--- src/rtl/reg_dump_uart.sv ---
// reg_dump_uart: on a trigger pulse, snapshots the packed GPR debug bus and
// streams a header byte followed by every register byte (LSB-first) on an
// 8N1 UART line with no idle gap between bytes.
module reg_dump_uart #(
    parameter int         CLKS_PER_BIT = 434,
    parameter int         NUM_REGS     = 32,
    parameter logic [7:0] HEADER       = 8'h5A
) (
    input  logic                     clk,
    input  logic                     reset,
    input  logic                     trigger,
    input  logic [32*NUM_REGS-1:0]   reg_debug,
    output logic                     uart_tx,
    output logic                     busy,
    output logic                     done
);

    localparam int         SNAP_W   = 32 * NUM_REGS;
    localparam logic [15:0] TMR_LAST = 16'(CLKS_PER_BIT - 1);
    localparam logic [7:0]  IDX_LAST = 8'(4 * NUM_REGS);

    typedef enum logic [2:0] {
        S_IDLE,
        S_START,
        S_DATA,
        S_STOP,
        S_FINISH
    } state_t;

    state_t              state_q, state_d;
    logic [15:0]         tmr_q, tmr_d;
    logic [2:0]          bit_cnt_q, bit_cnt_d;
    logic [7:0]          idx_q, idx_d;
    logic                tx_q, tx_d;
    logic [7:0]          shreg_q, shreg_d;
    logic [SNAP_W-1:0]   snap_q, snap_d;
    logic                bit_end;

    assign bit_end = (tmr_q == TMR_LAST);

    // Next-state, bit timing and next line level. The line value is chosen
    // together with the state transition so uart_tx comes straight from a flop.
    always_comb begin
        state_d   = state_q;
        tmr_d     = tmr_q;
        bit_cnt_d = bit_cnt_q;
        idx_d     = idx_q;
        tx_d      = tx_q;
        shreg_d   = shreg_q;
        snap_d    = snap_q;
        case (state_q)
            S_IDLE: begin
                tmr_d = 16'd0;
                tx_d  = 1'b1;
                if (trigger) begin
                    state_d   = S_START;
                    snap_d    = reg_debug;
                    shreg_d   = HEADER;
                    bit_cnt_d = 3'd0;
                    idx_d     = 8'd0;
                    tx_d      = 1'b0;
                end
            end
            S_START: begin
                tmr_d = tmr_q + 16'd1;
                if (bit_end) begin
                    tmr_d   = 16'd0;
                    state_d = S_DATA;
                    tx_d    = shreg_q[0];
                end
            end
            S_DATA: begin
                tmr_d = tmr_q + 16'd1;
                if (bit_end) begin
                    tmr_d = 16'd0;
                    if (bit_cnt_q == 3'd7) begin
                        state_d = S_STOP;
                        tx_d    = 1'b1;
                    end else begin
                        bit_cnt_d = bit_cnt_q + 3'd1;
                        shreg_d   = shreg_q >> 1;
                        tx_d      = shreg_q[1];
                    end
                end
            end
            S_STOP: begin
                tmr_d = tmr_q + 16'd1;
                if (bit_end) begin
                    tmr_d = 16'd0;
                    if (idx_q == IDX_LAST) begin
                        state_d = S_FINISH;
                        tx_d    = 1'b1;
                    end else begin
                        // Snapshot is consumed low byte first, so reg0 byte0 leads.
                        state_d   = S_START;
                        shreg_d   = snap_q[7:0];
                        snap_d    = snap_q >> 8;
                        idx_d     = idx_q + 8'd1;
                        bit_cnt_d = 3'd0;
                        tx_d      = 1'b0;
                    end
                end
            end
            S_FINISH: begin
                tmr_d   = 16'd0;
                tx_d    = 1'b1;
                state_d = S_IDLE;
            end
            default: begin
                state_d = S_IDLE;
                tx_d    = 1'b1;
            end
        endcase
    end

    // Control state with synchronous reset; reset aborts any frame in progress.
    always_ff @(posedge clk) begin
        if (reset) begin
            state_q   <= S_IDLE;
            tmr_q     <= 16'd0;
            bit_cnt_q <= 3'd0;
            idx_q     <= 8'd0;
            tx_q      <= 1'b1;
        end else begin
            state_q   <= state_d;
            tmr_q     <= tmr_d;
            bit_cnt_q <= bit_cnt_d;
            idx_q     <= idx_d;
            tx_q      <= tx_d;
        end
    end

    // Datapath registers: byte shifter and register snapshot (no reset needed).
    always_ff @(posedge clk) begin
        shreg_q <= shreg_d;
        snap_q  <= snap_d;
    end

    assign uart_tx = tx_q;
    assign busy    = (state_q == S_START) || (state_q == S_DATA) || (state_q == S_STOP);
    assign done    = (state_q == S_FINISH);

endmodule

--- config.mk ---
export PLATFORM = asap7
export DESIGN_NAME = reg_dump_uart
export DESIGN_NICKNAME = d
export VERILOG_FILES = /design/src/rtl/reg_dump_uart.sv
export SDC_FILE = /design/constraint.sdc
export NUM_CORES = 2
export LEC_CHECK = 0
export ABC_AREA = 1
export BUFFER_PORTS_ARGS = -buffer_cell BUFx2_ASAP7_75t_R
export CAP_MARGIN = 20
export CORE_AREA = 1 1 40.4 32.8
export CORNER = BC
export DETAILED_ROUTE_END_ITERATION = 7
export DIE_AREA = 0 0 41.4 33.8
export GPL_TIMING_DRIVEN = 1
export PLACE_DENSITY = 0.88
export SYNTH_ARGS = -nofsm -noshare
export SYNTH_HDL_FRONTEND = slang
export SYNTH_SLANG_ARGS = --single-unit
--- constraint.sdc ---
# times in ps, capacitances in fF
create_clock -name clk -period 410 [get_ports clk]
set_input_delay 61.5 -clock clk [delete_from_list [all_inputs] [get_ports clk]]
set_output_delay 61.5 -clock clk [all_outputs]
set_load 1 [all_outputs]
==> results.sh <==
export IMPL_seq_area_frac_synth_pct=40.5
export IMPL_grt_first_pass_wirelength_um=26100
export IMPL_total_power_mw=22.0
export IMPL_final_hold_violation_count=0
export IMPL_portBuffers=1029
export IMPL_critPathRequiredTime_ps=485
export IMPL_netlist_cell_type_count=29
export IMPL_avgViaCountPerCell=7.32
export IMPL_timing_clock_skew_ps=11.1
export IMPL_start_util_pct=61.5
export IMPL_cts_buffer_depth=3
export IMPL_clk_insertion_delay_late_ps=83
export IMPL_worst_margin_pin_slew_ps=358
export IMPL_cap_violations=0
export IMPL_failed_checks="max-slew violations"
export IMPL_route_layer_m2_wl_um=5430
export IMPL_drt_wl_total_um=17300
export IMPL_routed_wl_m3_um=7740
export IMPL_setup_crit_end_kind="flip-flop"
export IMPL_clock_tree_htree_level_count=2
export IMPL_worst_setup_path_start_kind="flip-flop"
export IMPL_cellLeakagePower_nw=478
export IMPL_core_area_mm2=0.00124
export IMPL_floorplan_die_area_mm2=0.00140
export IMPL_crit_type="reg2reg"
export IMPL_rsz0062_at_grt="no"
export IMPL_powerDensity_mw_per_mm2=25100
export IMPL_ys_dominant_reg_cell="DFFHQNx1"
export IMPL_setup_tns_final_ps=0
export IMPL_grt_pass1_vias=50100
export IMPL_timing_max_slew_rel_slack_pct=-11.7
export IMPL_mappedNetlistArea_um2=765
export IMPL_die_height_um=33.8
export IMPL_routed_length_on_m4_um=2090
export IMPL_maximum_number_of_pins_on_one_net_before_global_route_repair=132
export IMPL_post_route_cells_drive_above_1_share_pct=23.5
export IMPL_hold_class="in2reg"
export IMPL_vdd_drop_max_mv=9.86
export IMPL_hpwl_um=13400
export IMPL_place_gp_congestion=0.613
export IMPL_num_io_pins=1030
export IMPL_fp_row_count=117
export IMPL_tritoncts_num_buffers=52
export IMPL_fraction_of_registers_with_async_set_or_reset_after_synthesis_pct=0
export IMPL_cts_post_setup_buffers_inserted=0
export IMPL_area_growth_synth_to_final_pct=14.3
export IMPL_synthCells=5900
export IMPL_worstPathMaxFanout=131
export IMPL_endpoints_failing_setup=0
export IMPL_period_needed_ps=386
export IMPL_clk_pin_slew_ps=21
export IMPL_antenna_cells_inserted=0
export IMPL_syn_avg_cell_area_um2=0.130
export IMPL_drc=0
export IMPL_wl_per_cell_um=2.36
export IMPL_globalRoute_totalOverflow=0
export IMPL_drt_iter0_drc=1423
export IMPL_clock_sinks=1063
export IMPL_drt_pass1_iterations=4
export IMPL_post_cts_resized_instances=0
export IMPL_yosysWarningCount=1
export IMPL_timing_critical_path_arrival_ps=461
export IMPL_ant_nets=0
export IMPL_die_width_um=41.4
export IMPL_max_slew_violation_total_from_the_final_report=63
export IMPL_via_count=53800
export IMPL_track_usage_pct=14.5
export IMPL_layout_nets=8046
export IMPL_max_freq_ghz=2.59
export IMPL_synth_register_bits=1063
export IMPL_cts_tree="done"
export IMPL_synth_nets=6927
export IMPL_outcome="complete, but fails checks"
export IMPL_post_route_period_util_pct=94.2
export IMPL_cts_root_buf="BUFx8"
-- power breakdown --
part | switching [mW] | internal [mW]
clock network | 1.37 | 1.42
registers | 1.86 | 7.91
logic | 5.94 | 3.46
-- path summary, 6_finish.rpt --
path / start / endpoint / slack (ps) / depth (start not counted)
max reg2reg: state_q[0] / snap_q[618] / 24 / 8
min reg2reg: shreg_q[7] / shreg_q[7] / 35 / 1
min: reg_debug[201] / snap_q[201] / 3 / 4
max: state_q[0] / snap_q[618] / 24 / 8
-- per-stage QoR --
step | hold slack [ps] | utilization, % | setup WS (ps) | cells | cell area, um^2
5_1_grt | 0.0568 | 70.2 | 29.9 | 7351 | 874
2_1_floorplan | 34.0 | - | 158 | 5900 | 765
3_3_place_gp | 34.6 | 66.5 | 57.1 | 6928 | 827
3_5_place_dp | 35.1 | 66.5 | 49.7 | 6928 | 827
4_1_cts | 0.00596 | 70.2 | 51.1 | 7348 | 873
6_report | 3.38 | 70.2 | 23.9 | 7351 | 874
-- layout make-up --
class	instances	area [um^2]
multi-input cells	4318	411
clock buffers	83	20.7
repair buffers	1526	119
well taps	293	8.54
fillers	5757	370
inverters	58	2.65
flip-flops and latches	1063	310
clock inverters	10	1.28
-- logic make-up after synthesis --
kind of cell,share of synthesized area [%]
and+or+nand+nor,25.2
buffers and inverters,5.67
AOI/OAI and AO/OA,28.5
xor gates and xnor gates,0.0419
DFF,40.5
-- cell usage in the layout (no fill, tap or decap), types with 2 or more instances in the layout --
| master | synthesis | layout |
|---|---|---|
| BUFx24 | 0 | 2 |
| AND3x1 | 15 | 15 |
| BUFx12 | 0 | 7 |
| BUFx16f | 0 | 49 |
| OA21x2 | 14 | 14 |
| BUFx3 | 35 | 78 |
| INVx3 | 0 | 7 |
| NAND2x1 | 1079 | 1079 |
| NOR2x1 | 1065 | 1065 |
| BUFx6f | 72 | 89 |
| AO21x1 | 1028 | 1028 |
| AOI21x1 | 20 | 20 |
| AND2x2 | 16 | 16 |
| OA211x2 | 3 | 3 |
| OR4x1 | 2 | 2 |
| NOR3x1 | 2 | 2 |
| INVx1 | 56 | 56 |
| BUFx4f | 1 | 9 |
| BUFx2 | 346 | 1370 |
| DFFHQNx1 | 1063 | 1063 |
| NAND3x1 | 9 | 9 |
| BUFx8 | 0 | 5 |
| OAI21x1 | 1047 | 1047 |
| XOR2x2 | 2 | 2 |
| OAI22x1 | 10 | 10 |
-- state kept, by name, indices dropped and copies added, names as in the netlist --
name,cells
snap_q,1024
tmr_q,16
idx_q,8
shreg_q,8
bit_cnt_q,3
state_q,3
uart_tx,1
-- critical path, stage by stage, from the launching register on --
cell and delay, ps:
DFFHQNx1 60, NOR3x2 40, INVx6 25, BUFx6f 26, BUFx6f 48, NOR2x1 22
AO21x1 22, NAND2x1 13, OAI21x1 11
-- Yosys cell counts (3+ instances only) --
| cell | number | area (um^2) |
|---|---|---|
| AND2x2 | 16 | 1.40 |
| BUFx12f | 7 | 1.84 |
| AND3x1 | 15 | 1.31 |
| BUFx6f | 72 | 10.5 |
| OAI21x1 | 1047 | 122 |
| OA211x2 | 3 | 0.350 |
| NOR2x1 | 1065 | 93.2 |
| NAND3x1 | 9 | 1.44 |
| OA21x2 | 14 | 1.43 |
| INVx1 | 56 | 2.45 |
| AOI21x1 | 20 | 2.33 |
| NAND2x1 | 1079 | 94.4 |
| OAI22x1 | 10 | 1.46 |
| BUFx3 | 35 | 3.06 |
| BUFx2 | 346 | 25.2 |
| AO21x1 | 1028 | 89.9 |
| DFFHQNx1 | 1063 | 310 |
-- layer usage --
metal | share of wire (%) | GRT usage, % | vias up
M7 | 0.023 | 0 | -
M2 | 31 | 30.8 | 28000
M3 | 45 | 27.3 | 3187
M6 | 0.017 | 0 | 2
M4 | 12 | 3.97 | 1034
M1 | - | - | 21600
M5 | 12 | 9.88 | 6
-- repair_timing --
action,CTS,global route
hold buffers,327,2
hold endpoints to repair,319,2
setup endpoints to repair,0,0
Power figures use the tool's default switching activity.
